File: src/rtl/clk_int_div_tick.sv
// ----------------------------------------------------------------------------
// clk_int_div_tick
//
// Runtime-programmable integer prescaler feeding the APB timer counter.
// Divides clk_i by a software-written divisor D and produces:
//   - tick_o : a one-cycle enable, once per divided period
//   - clk_o  : a registered divided clock (floor(D/2) high cycles per period)
//   - cnt_o  : the current phase counter, for debug and readback
//
// A new divisor is requested through a valid/ready handshake. It is staged
// in pend_q and only swapped into div_q on a period boundary. This way the
// downstream counter never sees a shortened or stretched period.
//
// FSM:
//   RUN  - the divisor in effect is the last one accepted (done=1)
//   PEND - a new divisor is staged, the old one keeps running until the
//          boundary; further writes overwrite the staged value
//   LOAD - one cycle with the new divisor already counting from 0;
//          writes are refused (ready=0)
// ----------------------------------------------------------------------------
module clk_int_div_tick #(
    parameter int unsigned DIV_WIDTH = 20,
    parameter int unsigned DEF_DIV   = 2
) (
    input  logic                 clk_i,
    input  logic                 rst_n_i,
    input  logic                 en_i,
    input  logic [DIV_WIDTH-1:0] div_i,
    input  logic                 div_valid_i,
    output logic                 div_ready_o,
    output logic                 div_done_o,
    output logic                 tick_o,
    output logic                 clk_o,
    output logic [DIV_WIDTH-1:0] cnt_o
);

    // ------------------------------------------------------------------------
    // Constants
    // ------------------------------------------------------------------------
    localparam logic [DIV_WIDTH-1:0] ZERO      = '0;
    localparam logic [DIV_WIDTH-1:0] ONE       = DIV_WIDTH'(1);
    localparam logic [DIV_WIDTH-1:0] MIN_DIV   = DIV_WIDTH'(2);
    localparam logic [DIV_WIDTH-1:0] DEF_DIV_V = DIV_WIDTH'(DEF_DIV);

    typedef enum logic [1:0] {
        ST_RUN  = 2'd0,
        ST_PEND = 2'd1,
        ST_LOAD = 2'd2
    } state_e;

    // ------------------------------------------------------------------------
    // Divisors of 0 and 1 cannot produce a one-cycle tick followed by a low
    // cycle, so they are raised to the smallest meaningful divisor.
    // ------------------------------------------------------------------------
    function automatic logic [DIV_WIDTH-1:0] clamp_div(input logic [DIV_WIDTH-1:0] d);
        return (d < MIN_DIV) ? MIN_DIV : d;
    endfunction

    // ------------------------------------------------------------------------
    // State
    // ------------------------------------------------------------------------
    state_e               state_q, state_d;
    logic [DIV_WIDTH-1:0] div_q,   div_d;    // divisor currently in effect
    logic [DIV_WIDTH-1:0] pend_q,  pend_d;   // staged divisor awaiting boundary
    logic [DIV_WIDTH-1:0] cnt_q,   cnt_d;    // phase within the current period
    logic                 tick_q,  tick_d;
    logic                 clk_q,   clk_d;

    // ------------------------------------------------------------------------
    // Handshake and period-boundary qualifiers
    // ------------------------------------------------------------------------
    logic                 ready;
    logic                 transfer;
    logic                 terminal;   // last cycle of the current period
    logic                 boundary;   // safe point to swap the divisor
    logic [DIV_WIDTH-1:0] req_div;    // clamped request value

    assign ready    = (state_q != ST_LOAD);
    assign transfer = div_valid_i & ready;
    assign req_div  = clamp_div(div_i);
    assign terminal = (cnt_q == div_q - ONE);
    // An idle divider has no period in flight, so any cycle is a boundary.
    assign boundary = ~en_i | terminal;

    // Next-state logic for the FSM, divisor staging, counter and outputs
    always_comb begin
        // NOTE: every signal assigned here gets a default first, so no path
        // leaves one unassigned and no latch is inferred.
        state_d = state_q;
        div_d   = div_q;
        pend_d  = pend_q;

        unique case (state_q)
            ST_RUN: begin
                // A write on the terminal cycle is only staged here; the
                // period it lands in still completes with the old divisor.
                if (transfer) begin
                    pend_d  = req_div;
                    state_d = ST_PEND;
                end
            end

            ST_PEND: begin
                // Last write wins, including one that lands on the boundary.
                if (transfer) begin
                    pend_d = req_div;
                end
                if (boundary) begin
                    div_d   = pend_d;
                    state_d = ST_LOAD;
                end
            end

            ST_LOAD: begin
                state_d = ST_RUN;
            end

            default: begin
                state_d = ST_RUN;
            end
        endcase

        // Counter: free-runs 0..D-1 while enabled, parks at 0 while idle.
        // A divisor swap always coincides with the wrap to 0, so the first
        // period under the new divisor starts cleanly.
        if (!en_i || terminal) begin
            cnt_d = ZERO;
        end else begin
            cnt_d = cnt_q + ONE;
        end

        // Outputs are derived from the next count and next divisor so that
        // they are registered in the same cycle as cnt_q.
        tick_d = en_i & (cnt_d == div_d - ONE);
        clk_d  = en_i & (cnt_d < (div_d >> 1));
    end

    // State registers with synchronous active-low reset
    always_ff @(posedge clk_i) begin
        // NOTE: sequential state uses non-blocking assignments so every
        // register samples the pre-edge values of the others.
        if (!rst_n_i) begin
            state_q <= ST_RUN;
            div_q   <= DEF_DIV_V;
            pend_q  <= DEF_DIV_V;
            cnt_q   <= ZERO;
            tick_q  <= 1'b0;
            clk_q   <= 1'b0;
        end else begin
            state_q <= state_d;
            div_q   <= div_d;
            pend_q  <= pend_d;
            cnt_q   <= cnt_d;
            tick_q  <= tick_d;
            clk_q   <= clk_d;
        end
    end

    // ------------------------------------------------------------------------
    // Outputs
    // ------------------------------------------------------------------------
    assign div_ready_o = ready;
    assign div_done_o  = (state_q == ST_RUN);
    assign tick_o      = tick_q;
    assign clk_o       = clk_q;
    assign cnt_o       = cnt_q;

endmodule
File: config.mk
export PLATFORM = ihp-sg13g2
export DESIGN_NAME = clk_int_div_tick
export DESIGN_NICKNAME = d
export VERILOG_FILES = /design/src/rtl/clk_int_div_tick.sv
export SDC_FILE = /design/constraint.sdc
export NUM_CORES = 1
export LEC_CHECK = 0
export CORE_MARGIN = 17
export CORE_UTILIZATION = 45
export DETAILED_ROUTE_END_ITERATION = 8
export DONT_BUFFER_PORTS = 1
export PLACE_DENSITY_LB_ADDON = 0.15
export RECOVER_POWER = 100
export SYNTH_ARGS = -nofsm -noshare
export SYNTH_HDL_FRONTEND = slang
export SYNTH_SLANG_ARGS = --single-unit
File: constraint.sdc
create_clock -name clk_i -period 4.7 [get_ports clk_i]
set_clock_uncertainty 0.15 [all_clocks]
set_input_delay 0.94 -clock clk_i [delete_from_list [all_inputs] [get_ports clk_i]]
set_output_delay 0.94 -clock clk_i [all_outputs]
set_load 0.1 [all_outputs]
* Yosys cells after proc, flatten, opt, wreduce, memory -nomap -nowiden
Cells that the tools add are included.
** Word-level totals
- Bits in registers :: 64
- Output and inout port bits :: 24
- Word-level logic and storage cells :: 35
** Cells by class
- Add/subtract/negate cells :: 3
- Order comparisons :: 2
- Eq/ne operators :: 6
- Mux-type cells :: 8
- Bitwise gates (word level) :: 5
- Reduce and logical (&&, ||, !) cells :: 5
** Operators with widths (count)
- two-way mux 20 bit :: 5
- equality test 20 bit :: 2
- subtractor 20 x 1 -> 20 bit (second input constant) :: 2
- adder 20 x 1 -> 20 bit (second input constant) :: 1
- < comparator 20 x 19 -> 1 bit :: 1
- < comparator 20 x 2 -> 1 bit (second input constant) :: 1
- two-way mux 2 bit :: 2
- inequality test 2 bit (second input constant) :: 2
- one-hot mux 2 bit (2 select lines) :: 1
- AND 1 bit :: 3
- equality test 2 x 1 -> 1 bit (second input constant) :: 1
- zero test 2 bit :: 1
- inequality test 2 x 1 -> 1 bit (second input constant) :: 1
- AND reduction 2 bit :: 1
- OR reduction 2 bit :: 1
- zero test 1 bit :: 1
- logical OR 1 bit :: 1
- NOT 1 bit :: 1
- OR 1 bit :: 1

* Longest topological paths before layout
Gate-level depths: netlist (run 1).
- Depth in word-level cells :: 8
- Mapped depth :: 20

* Least setup slack after synthesis (run 1)
No wires, ideal clock.
- Kind :: input to register
- From :: in div_valid_i
- To :: reg tick_q, in the netlist tick_o
- Arrival time :: 2593 ps
- Data required time :: 4432 ps
- Path slack :: 1839 ps
- Cell stages on the path :: 14
- Path buffers :: 4
- Cell sequence :: buf_1 -> and2_1 -> buf_1 -> mux2_1 -> nor3_1 -> nand3_1 -> a22oi_1 -> buf_2 -> nand4_1 -> buf_2 -> or4_1 -> o21ai_1 -> nand4_1 -> and4_1
** Between the ends
- Cells in the longest elaborated chain, start to end :: 7
** Ends and longest elaborated chain
- from (decl) :: line 29 : input logic div_valid_i,
- AND 1 bit :: line 79 : assign transfer = div_valid_i & ready;
- two-way mux 20 bit
- two-way mux 20 bit :: line 108 : if (boundary) begin
- two-way mux 20 bit :: line 93 : unique case (state_q)
- subtractor 20 x 1 -> 20 bit :: line 134 : tick_d = en_i & (cnt_d == div_d - ONE);
- equality test 20 bit :: line 134
- AND 1 bit :: line 134
- to (signal assigned) :: line 154 : tick_q <= tick_d;
- to (decl) :: line 66 : logic tick_q, tick_d;
Every way passes these cells.
A chain may end at the register's enable or synchronous reset.

* Worst setup path in the final report (run 1)
- From :: reg cnt_q[0], in the netlist cnt_o[0]
- To :: reg tick_q, in the netlist tick_o
** Between the ends
- Cells in the longest elaborated chain, start to end :: 7
- Elaborated cells on any way between the ends :: 10
- Classes of those cells :: add/sub: 2; eq/ne: 2; mux: 3; bitwise: 2; reduce/logical: 1
** Ends and longest elaborated chain
- from (decl) :: line 65 : logic [DIV_WIDTH-1:0] cnt_q, cnt_d;
- from (signal assigned) :: line 153 : cnt_q <= cnt_d;
- equality test 20 bit :: line 81 : assign terminal = (cnt_q == div_q - ONE);
- OR 1 bit :: line 83 : assign boundary = ~en_i | terminal;
- two-way mux 20 bit :: line 108
- two-way mux 20 bit :: line 93
- subtractor 20 x 1 -> 20 bit :: line 134
- equality test 20 bit * :: line 134
- AND 1 bit * :: line 134
Mark *: on every way between the ends. The rest lies on a longest branch, timed or not.

==> results of run 1 <==
-- cells in the final DEF (no fill, tap or decap), types with 10 or more instances in the layout --
cell type   n
nor2_1     87
nand2_1    78
dfrbpq_1   64
tiehi      64
buf_1      57
o21ai_1    56
a21oi_1    53
nor3_1     38
nand2b_1   36
xnor2_1    32
mux2_1     31
and2_1     29
nor4_1     28
inv_1      27
nand3_1    24
nand4_1    23
a22oi_1    22
xor2_1     21
nor2b_1    18
buf_16     16
a221oi_1   13
and4_1     11
a21o_1     10
-- routing by layer --
| layer | global-route usage | vias up | wire (um) |
|---|---|---|---|
| Metal1 | - | 2938 | - |
| Metal2 | 0.231 | 2675 | 12200 |
| Metal3 | 0.162 | 173 | 11700 |
| Metal4 | 0.00189 | 8 | 1020 |
| Metal5 | 0 | - | 67 |
-- worst max path at each step --
| stage | slack (ns) | to | cells past startpoint |
|---|---|---|---|
| detailed placement | 1.02 | tick_o | 16 |
| global route | 0.35 | tick_o | 17 |
| finish | 0.68 | tick_o | 17 |
| global placement | 1.05 | tick_o | 16 |
| CTS | 1.00 | tick_o | 16 |
| floorplan | 1.84 | tick_o | 14 |
-- worst min-delay path, stage by stage, from the launching register on --
cell,delay (ns)
dfrbpq_1,0.17
nand2b_1,0.04
a21oi_1,0.05
-- final cells by class --
type	count	area (um^2)	share of cell area
tie cells	64	464	0.0404
inverters	27	147	0.0128
repair buffers	57	414	0.0360
clock buffers	17	749	0.0652
multi-input cells	647	6580	0.573
flip-flops and latches	64	3140	0.273
-- where the power goes --
group / internal, uW / switching, uW / total, uW
combinational: 102 / 170 / 272
clock: 509 / 211 / 720
sequential: 763 / 20.2 / 783
total: 1370 / 401 / 1780
-- cells in the mapped netlist --
cell type,count
nand2_1,78
nor2_2,2
and4_1,11
a21oi_2,1
nor2_1,86
nor4_1,26
tiehi,1
nor3_2,3
nand3_1,24
or3_1,5
mux2_1,31
and2_1,29
or4_1,3
nor3_1,38
dfrbpq_1,64
buf_2,23
nor2b_1,18
nand4_1,23
or2_1,7
a21o_1,10
buf_1,56
nand2b_1,36
buf_4,5
xor2_1,21
nand3b_1,8
nor4_2,4
a22oi_1,22
a221oi_1,13
inv_1,27
and3_1,8
xnor2_1,32
a21oi_1,52
buf_8,1
o21ai_1,56
-- sequential cells by signal, summed over array words and instances, names as in the netlist --
| signal | cells |
|---|---|
| tick_o | 1 |
| clk_o | 1 |
| state_q | 2 |
| pend_q | 20 |
| div_q | 20 |
| cnt_o | 20 |
-- cells by family (layout without fill, tap and decap cells) --
kind of cell    Yosys count  in the layout  share of synthesized area
simple gates            409            409                      0.352
compound gates          154            154                      0.146
buf+inv                 112            101                     0.0809
flops                    64             64                      0.295
xor+xnor                 53             53                     0.0725
mux                      31             31                     0.0530
other cells               1             64                   0.000684
-- stage by stage --
stage	std cells	setup slack, ns	hold WS [ns]	cell area [um^2]	util
6_report	876	0.677	0.153	11500	0.496
3_5_place_dp	859	1.02	0.146	10800	0.465
2_1_floorplan	887	1.84	0.133	11100	-
4_1_cts	876	1.00	0.155	11500	0.498
5_1_grt	876	0.347	0.177	11500	0.496
3_3_place_gp	859	1.05	0.142	10800	0.465
==> out/summary.txt, run 1 <==
Per-cell routed wire length: 28.5 um
CTS tree: built
CTS Hold Bufs: 0
CTS root buffer: buf_8
GPL Wtd Cong: 0.515
Mapped Cells: 824
Pwr/cell area: 155 mW/mm^2
Total Routed Length: 25000 um
Detail Route Antenna Nets: 0
Sequential area share after synthesis: 0.295
Slowest cell on crit path: dfrbpq_1
WHS Endpoint: pend_q[5]
Vias in the first global route: 5779
ANT cells: 0
R2R Path Start: cnt_o[0]
Max VDD drop: 4.09 mV
Clk Latency, worst-skew pair: 0.30 ns
Req. time, crit path: 4.74 ns
Gates resized, CTS repair: 0
Unrepaired setup endpoints after global routing: false
Final setup viols: 0
Die W: 188 um
Worst setup path class: flop to flop
CTS buffer count: 17
CP Launch Type: flop
Core Box Area: 0.0232 mm^2
Largest net degree at the start of global routing: 19
# H-tree levels: 4
Reg2reg end: tick_o
Final hold vios: 0
Final worst-path cycle share: 0.856
Cell mode on critical path: buf_1
Violated checks: max-fanout violations
Initial antenna violation count: 0
Clk pin slew, worst setup/hold paths: 0.03 ns
Mapped Area: 0.0106 mm^2
Total die area: 0.0352 mm^2
Die Height: 188 um
Max cap viols: 0
DR iter-0 viols: 394
Number of port buffers: 0
Remaining routing DRC violations: 0
Hold Crit Start: pend_q[5]
Worst setup path start: cnt_o[0]
Worst R2R Path Depth: 17
Setup bufs post-CTS: 0
CTS Sinks: 64
Rows: 40
Setup crit end kind: flop
Critical path buffers and inverters: 4
DR vias/cell: 6.61
Number of fill cells: 1392
Worst-path cell chain: buf_1, nand2b_1, and2_1, a221oi_1, or4_1, nor4_1, a21oi_1, buf_1, nor2_1, buf_1, o21ai_1, buf_1, nand2_1, nor3_1, o21ai_1, nand4_1, and4_1
Status: finished with violations
First-pass GRT wire length: 38800 um
Nets: 902
Via count: 5794
Synth top area share: 0.295
Setup_tns: 0 ns
Slew Viols, Final: 0
Worst Tran Pin Value: 0.854 ns
Leak: 0.775 uW
Synth warn: 1
CP Max Fanout: 8
HP Class: flop to flop
#FFs+latches synth: 64
Area delta synth->final: 8.27%
Slew HR: 0.660
Cell taking the most area after synthesis: dfrbpq_1
Minimum clock period: 4.02 ns
Achievable Freq: 0.249 GHz
Total Power: 1780 uW
Hpwl dp: 20000 um
# Taps: 0
Setup slack, reg-to-reg: 0.68 ns
Fraction of layout cells with a size suffix above 1: 0.0263
Critical Path AT: 4.06 ns
Max-fanout violation count: 1
Hold path depth: 2
Max Buffers Root-to-Sink: 2
Netlist cell types: 34
Remaining Overflow, GRT: 0
Avg Cell Area, Syn: 12.9 um^2
Io pins: 48
TritonRoute pass-1 iters: 5
Largest delay share family, worst path: simple AND/OR/NAND/NOR gates
Largest stage delay on the critical path: 0.49 ns
Overall track demand over capacity in global routing: 0.0967
Initial Util: 0.458
Synth area leaders: dfrbpq_1 (30%), nor2_1 (5.9%), nand2_1 (5.3%)
(Power assumes the default switching activity.)
==> run 2, diff against run 1 <==
Settings changed: PLACE_DENSITY_LB_ADDON 0.15 to 0.08.
==> run 2 against run 1 <==
Net effect:
- the flow still finishes with violations (max-fanout violations)
- setup slack better by 0.21 ns
- flip-flop and latch count stayed put
- clock power hardly changed
- first-iteration DRC count is 1.0% higher
- global-route usage is 0.29 points higher
- via count is 2.8% higher
- fmax is 5.6% higher
- final area is 0.30% lower
- cell count is 0.57% lower
- largest power group unchanged
==> out/summary.txt, run 2 (same netlist as run 1, synthesis figures left out) <==
Status: finished with violations
Violated checks: max-fanout violations
Net Sw Frac: 0.230
Sequential power share: 0.440
# H-tree levels: 4
CP Launch Type: flop
DR iter-0 viols: 398
Die W: 188 um
CP Max Fanout: 8
Initial antenna violation count: 0
CTS root buffer: buf_8
Max-fanout violation count: 1
Clk pin slew, worst setup/hold paths: 0.03 ns
Fraction of layout cells with a size suffix above 1: 0.0276
Initial Util: 0.458
Dpl ws: 1.10 ns
Slew HR: 0.651
Total Routed Length: 25900 um
Top Metal Used: Metal5
Worst R2R Path Depth: 15
WL Metal3: 12300 um
Hold Crit Start: pend_q[18]
ANT cells: 0
HP Class: flop to flop
Number of port buffers: 0
Remaining Overflow, GRT: 0
Clock share of power: 0.405
Worst setup path class: flop to flop
Minimum clock period: 3.81 ns
Nets: 897
Setup bufs post-CTS: 0
TritonRoute pass-1 iters: 5
CTS buffer count: 17
Final cell count without fillers: 871
Largest delay share family, worst path: simple AND/OR/NAND/NOR gates
CTS Hold Bufs: 0
Setup crit end kind: flop
Commonest non-fill, non-tap cell in the layout: nor2_1
Max cap viols: 0
Overall track demand over capacity in global routing: 0.0996
Critical Path Stages: 15
Area delta synth->final: 7.95%
Total die area: 0.0352 mm^2
Most frequent cells in the layout: nor2_1 (87), nand2_1 (78), dfrbpq_1 (64), tiehi (64), o21ai_1 (56)
Gates resized, CTS repair: 0
Unrepaired setup endpoints after global routing: false
GPL Wtd Cong: 0.513
Io pins: 48
DR vias/cell: 6.84
P_int: 1370 uW
Total Power: 1780 uW
Setup_tns: 0 ns
Hpwl dp: 20700 um
Logic pwr share: 0.155
R2R Path Start: cnt_o[2]
Critical Path AT: 3.84 ns
Clk Latency, worst-skew pair: 0.30 ns
Per-cell routed wire length: 29.8 um
Final hold vios: 0
# Taps: 0
Req. time, crit path: 4.73 ns
Largest net degree at the start of global routing: 19
Rows: 40
Worst-path cell chain: xor2_1, nor4_1, a221oi_1, or4_1, nor4_1, buf_1, a21oi_1, nor2_1, buf_1, o21ai_1, buf_1, nor4_1, o21ai_1, nand4_1, and4_1
Slowest cell on crit path: dfrbpq_1
CTS Sinks: 64
First-pass GRT wire length: 40200 um
Max Buffers Root-to-Sink: 2
Wire length on Metal4: 1510 um
Wl on Metal2: 12100 um
Via count: 5956
Pwr/cell area: 156 mW/mm^2
Switch Pwr: 410 uW
Leak: 0.779 uW
Max VDD drop: 26.0 mV
Critical Path Sink: tick_o
Placed Cells: 854
Core Box Area: 0.0232 mm^2
Slew Viols, Final: 0
Hold slack: 0.153 ns
Remaining routing DRC violations: 0
Achievable Freq: 0.263 GHz
Critical path buffers and inverters: 3
Reg2reg end: tick_o
Vias in the first global route: 5858
Worst Slack Setup Final: 0.891 ns
Detail Route Antenna Nets: 0
CTS tree: built
Worst setup path start: cnt_o[2]
Final setup viols: 0
Die Height: 188 um
Largest stage delay on the critical path: 0.55 ns
Worst Tran Pin Value: 0.874 ns
Setup slack, reg-to-reg: 0.89 ns
Final worst-path cycle share: 0.810
run 2: cell types whose count changed in the layout (fill, tap and decap cells not counted):
cell	change
buf_1	-6
buf_2	+1
run 2: worst min path at each step:
stage,end,depth (start not counted)
after floorplan,pend_q[19],2
after global placement,pend_q[18],2
after detailed placement,pend_q[18],2
after CTS,pend_q[18],2
after global routing,pend_q[16],2
final,pend_q[18],2
run 2: area by class of cell:
class                   count  area (um^2)
fillers                  1401        11700
inverters                  27          147
clock buffers              17          749
tie cells                  64          464
flip-flops and latches     64         3140
multi-input cells         647         6580
repair buffers             52          379
run 2: worst reg2reg max path, stage delays in order, from the launching register on:
cell	delay (ns)
dfrbpq_1	0.55
xor2_1	0.24
nor4_1	0.18
a221oi_1	0.08
or4_1	0.26
nor4_1	0.26
buf_1	0.23
a21oi_1	0.14
nor2_1	0.31
buf_1	0.32
o21ai_1	0.29
buf_1	0.19
nor4_1	0.20
o21ai_1	0.10
nand4_1	0.06
and4_1	0.16
run 2: power by group through the flow:
stage	Combinational, uW	Clock [uW]	Sequential [uW]
3_5_place_dp	272	0	791
4_1_cts	273	734	785
5_1_grt	305	760	787
2_1_floorplan	225	0	782
3_3_place_gp	269	0	791
6_report	277	723	785
run 2: through the flow:
stage          utilization  cell area (um^2)
3_5_place_dp         0.464             10700
4_1_cts              0.496             11500
3_3_place_gp         0.464             10700
2_1_floorplan            -             11100
5_1_grt              0.495             11500
6_report             0.495             11500
run 2: layer usage:
metal	up-vias	global-route usage
Metal5	-	0
Metal4	10	0.00819
Metal3	252	0.167
Metal2	2770	0.231
Metal1	2924	-
==> run 3, diff against run 2 <==
Clock period 4.7 ns to 4 ns, I/O delays scaled along.
==> run 3 against run 2 <==
Net effect:
- the flow still finishes with violations (max-fanout violations)
- sequential share of layout area down 0.35 points
- non-clock buffer count up 18
- register-to-register slack got worse by 0.52 ns
- largest cell class unchanged
- largest power group unchanged
- highest routed layer unchanged
==> out/summary.txt, run 3 (same netlist as run 1, synthesis figures left out) <==
Achievable Freq: 0.275 GHz
Die W: 188 um
Setup crit end kind: flop
Max-fanout violation count: 1
Slew Viols, Final: 0
Req. time, crit path: 4.04 ns
CTS Sinks: 64
Hpwl dp: 20600 um
Max cap viols: 0
Remaining Overflow, GRT: 0
CTS Hold Bufs: 0
Fin area: 0.0116 mm^2
Rows: 40
Number of port buffers: 0
Max Buffers Root-to-Sink: 2
Leak: 0.764 uW
Minimum clock period: 3.63 ns
Nets: 915
Pwr/cell area: 180 mW/mm^2
Setup slack, reg-to-reg: 0.37 ns
Final worst-path cycle share: 0.908
Total die area: 0.0352 mm^2
Reg2reg end: tick_o
Core Box Area: 0.0232 mm^2
Final hold vios: 0
DR vias/cell: 6.62
Area occupied by multi-input gates: 0.00660 mm^2
CTS tree: built
CP Launch Type: flop
Violated checks: max-fanout violations
Clk Latency, worst-skew pair: 0.30 ns
Unrepaired setup endpoints after global routing: false
Die Height: 188 um
Clk pin slew, worst setup/hold paths: 0.03 ns
R2R Path Start: div_q[5]
ANT cells: 0
Commonest non-fill, non-tap cell in the layout: nor2_1
CP Max Fanout: 8
Vias in the first global route: 5866
Hold path depth: 2
Remaining routing DRC violations: 0
Per-cell routed wire length: 28.7 um
Total Routed Length: 25500 um
Overall track demand over capacity in global routing: 0.0979
FF+latch area: 0.00314 mm^2
Critical Path AT: 3.67 ns
Placed inst area: 0.0109 mm^2
HP Class: flop to flop
TritonRoute pass-1 iters: 4
Slew HR: 0.655
# H-tree levels: 4
Hold slack: 0.151 ns
Setup_tns: 0 ns
Setup bufs post-CTS: 0
Via count: 5883
Initial antenna violation count: 0
Hold Crit Start: pend_q[11]
Detail Route Antenna Nets: 0
CTS buffer count: 17
Worst R2R Path Depth: 16
Worst Tran Pin Value: 0.864 ns
Most frequent cells in the layout: nor2_1 (86), nand2_1 (78), buf_1 (70)
Worst setup path class: flop to flop
Fin util: 0.501
First-pass GRT wire length: 39400 um
DR iter-0 viols: 476
Fraction of layout cells with a size suffix above 1: 0.0292
Io pins: 48
Area delta synth->final: 9.35%
Gates resized, CTS repair: 0
Total Power: 2090 uW
Final setup viols: 0
Status: finished with violations
Max VDD drop: 3.18 mV
Largest net degree at the start of global routing: 19
CTS root buffer: buf_8
Initial Util: 0.458
WHS Endpoint: pend_q[11]
# Taps: 0
Number of fill cells: 1418
GPL Wtd Cong: 0.499
[run 3: changes by cell type in the layout (fill, tap and decap cells not counted)]
cell and change:
nor4_1 -1, a21oi_2 +1, buf_2 -1, nor4_2 +1, a21oi_1 -1, nor2_1 -1
buf_1 +19, nor2_2 +1
[run 3: area by class of cell]
type | count | area share
Multi-Input combinational cell | 647 | 0.569
Sequential cell | 64 | 0.270
Clock buffer | 17 | 0.0646
Timing Repair Buffer | 70 | 0.0438
Tie cell | 64 | 0.0400
Inverter | 27 | 0.0127
[run 3: power by group]
group / switching (uW) / internal, uW
combinational: 207 / 122
clock: 249 / 598
sequential: 20.4 / 897
total: 476 / 1620
[run 3: worst max path at each step]
stage / start / endpoint / slack [ns] / cells after the start
after floorplan: cnt_o[0] / tick_o / 1.15 / 16
after global placement: cnt_o[1] / tick_o / 0.46 / 14
after detailed placement: cnt_o[1] / tick_o / 0.45 / 14
after CTS: cnt_o[1] / tick_o / 0.44 / 14
after global routing: div_q[5] / tick_o / 0.11 / 16
final: div_q[5] / tick_o / 0.37 / 16
[run 3: critical path: stages (launching register included)]
cell	delay [ns]
dfrbpq_1	0.23
nor3_2	0.21
nand4_1	0.34
nor4_1	0.30
mux2_1	0.22
a221oi_1	0.17
buf_1	0.19
a21oi_2	0.12
nor2_2	0.20
buf_1	0.28
o21ai_1	0.27
buf_1	0.19
nand2_1	0.08
nor3_1	0.06
o21ai_1	0.11
nand4_1	0.23
and4_1	0.16
[run 3: routing by layer]
layer	vias up	wire (um)	global-route usage
Metal2	2705	12000	0.228
Metal5	-	227	0.00284
Metal1	2967	-	-
Metal4	12	1220	0.00403
Metal3	199	12100	0.164
[run 3: per-stage QoR]
stage | setup WS (ns) | cells
floorplan | 1.15 | 887
global placement | 0.460 | 872
detailed placement | 0.454 | 872
CTS | 0.441 | 889
global route | 0.112 | 889
finish | 0.367 | 889
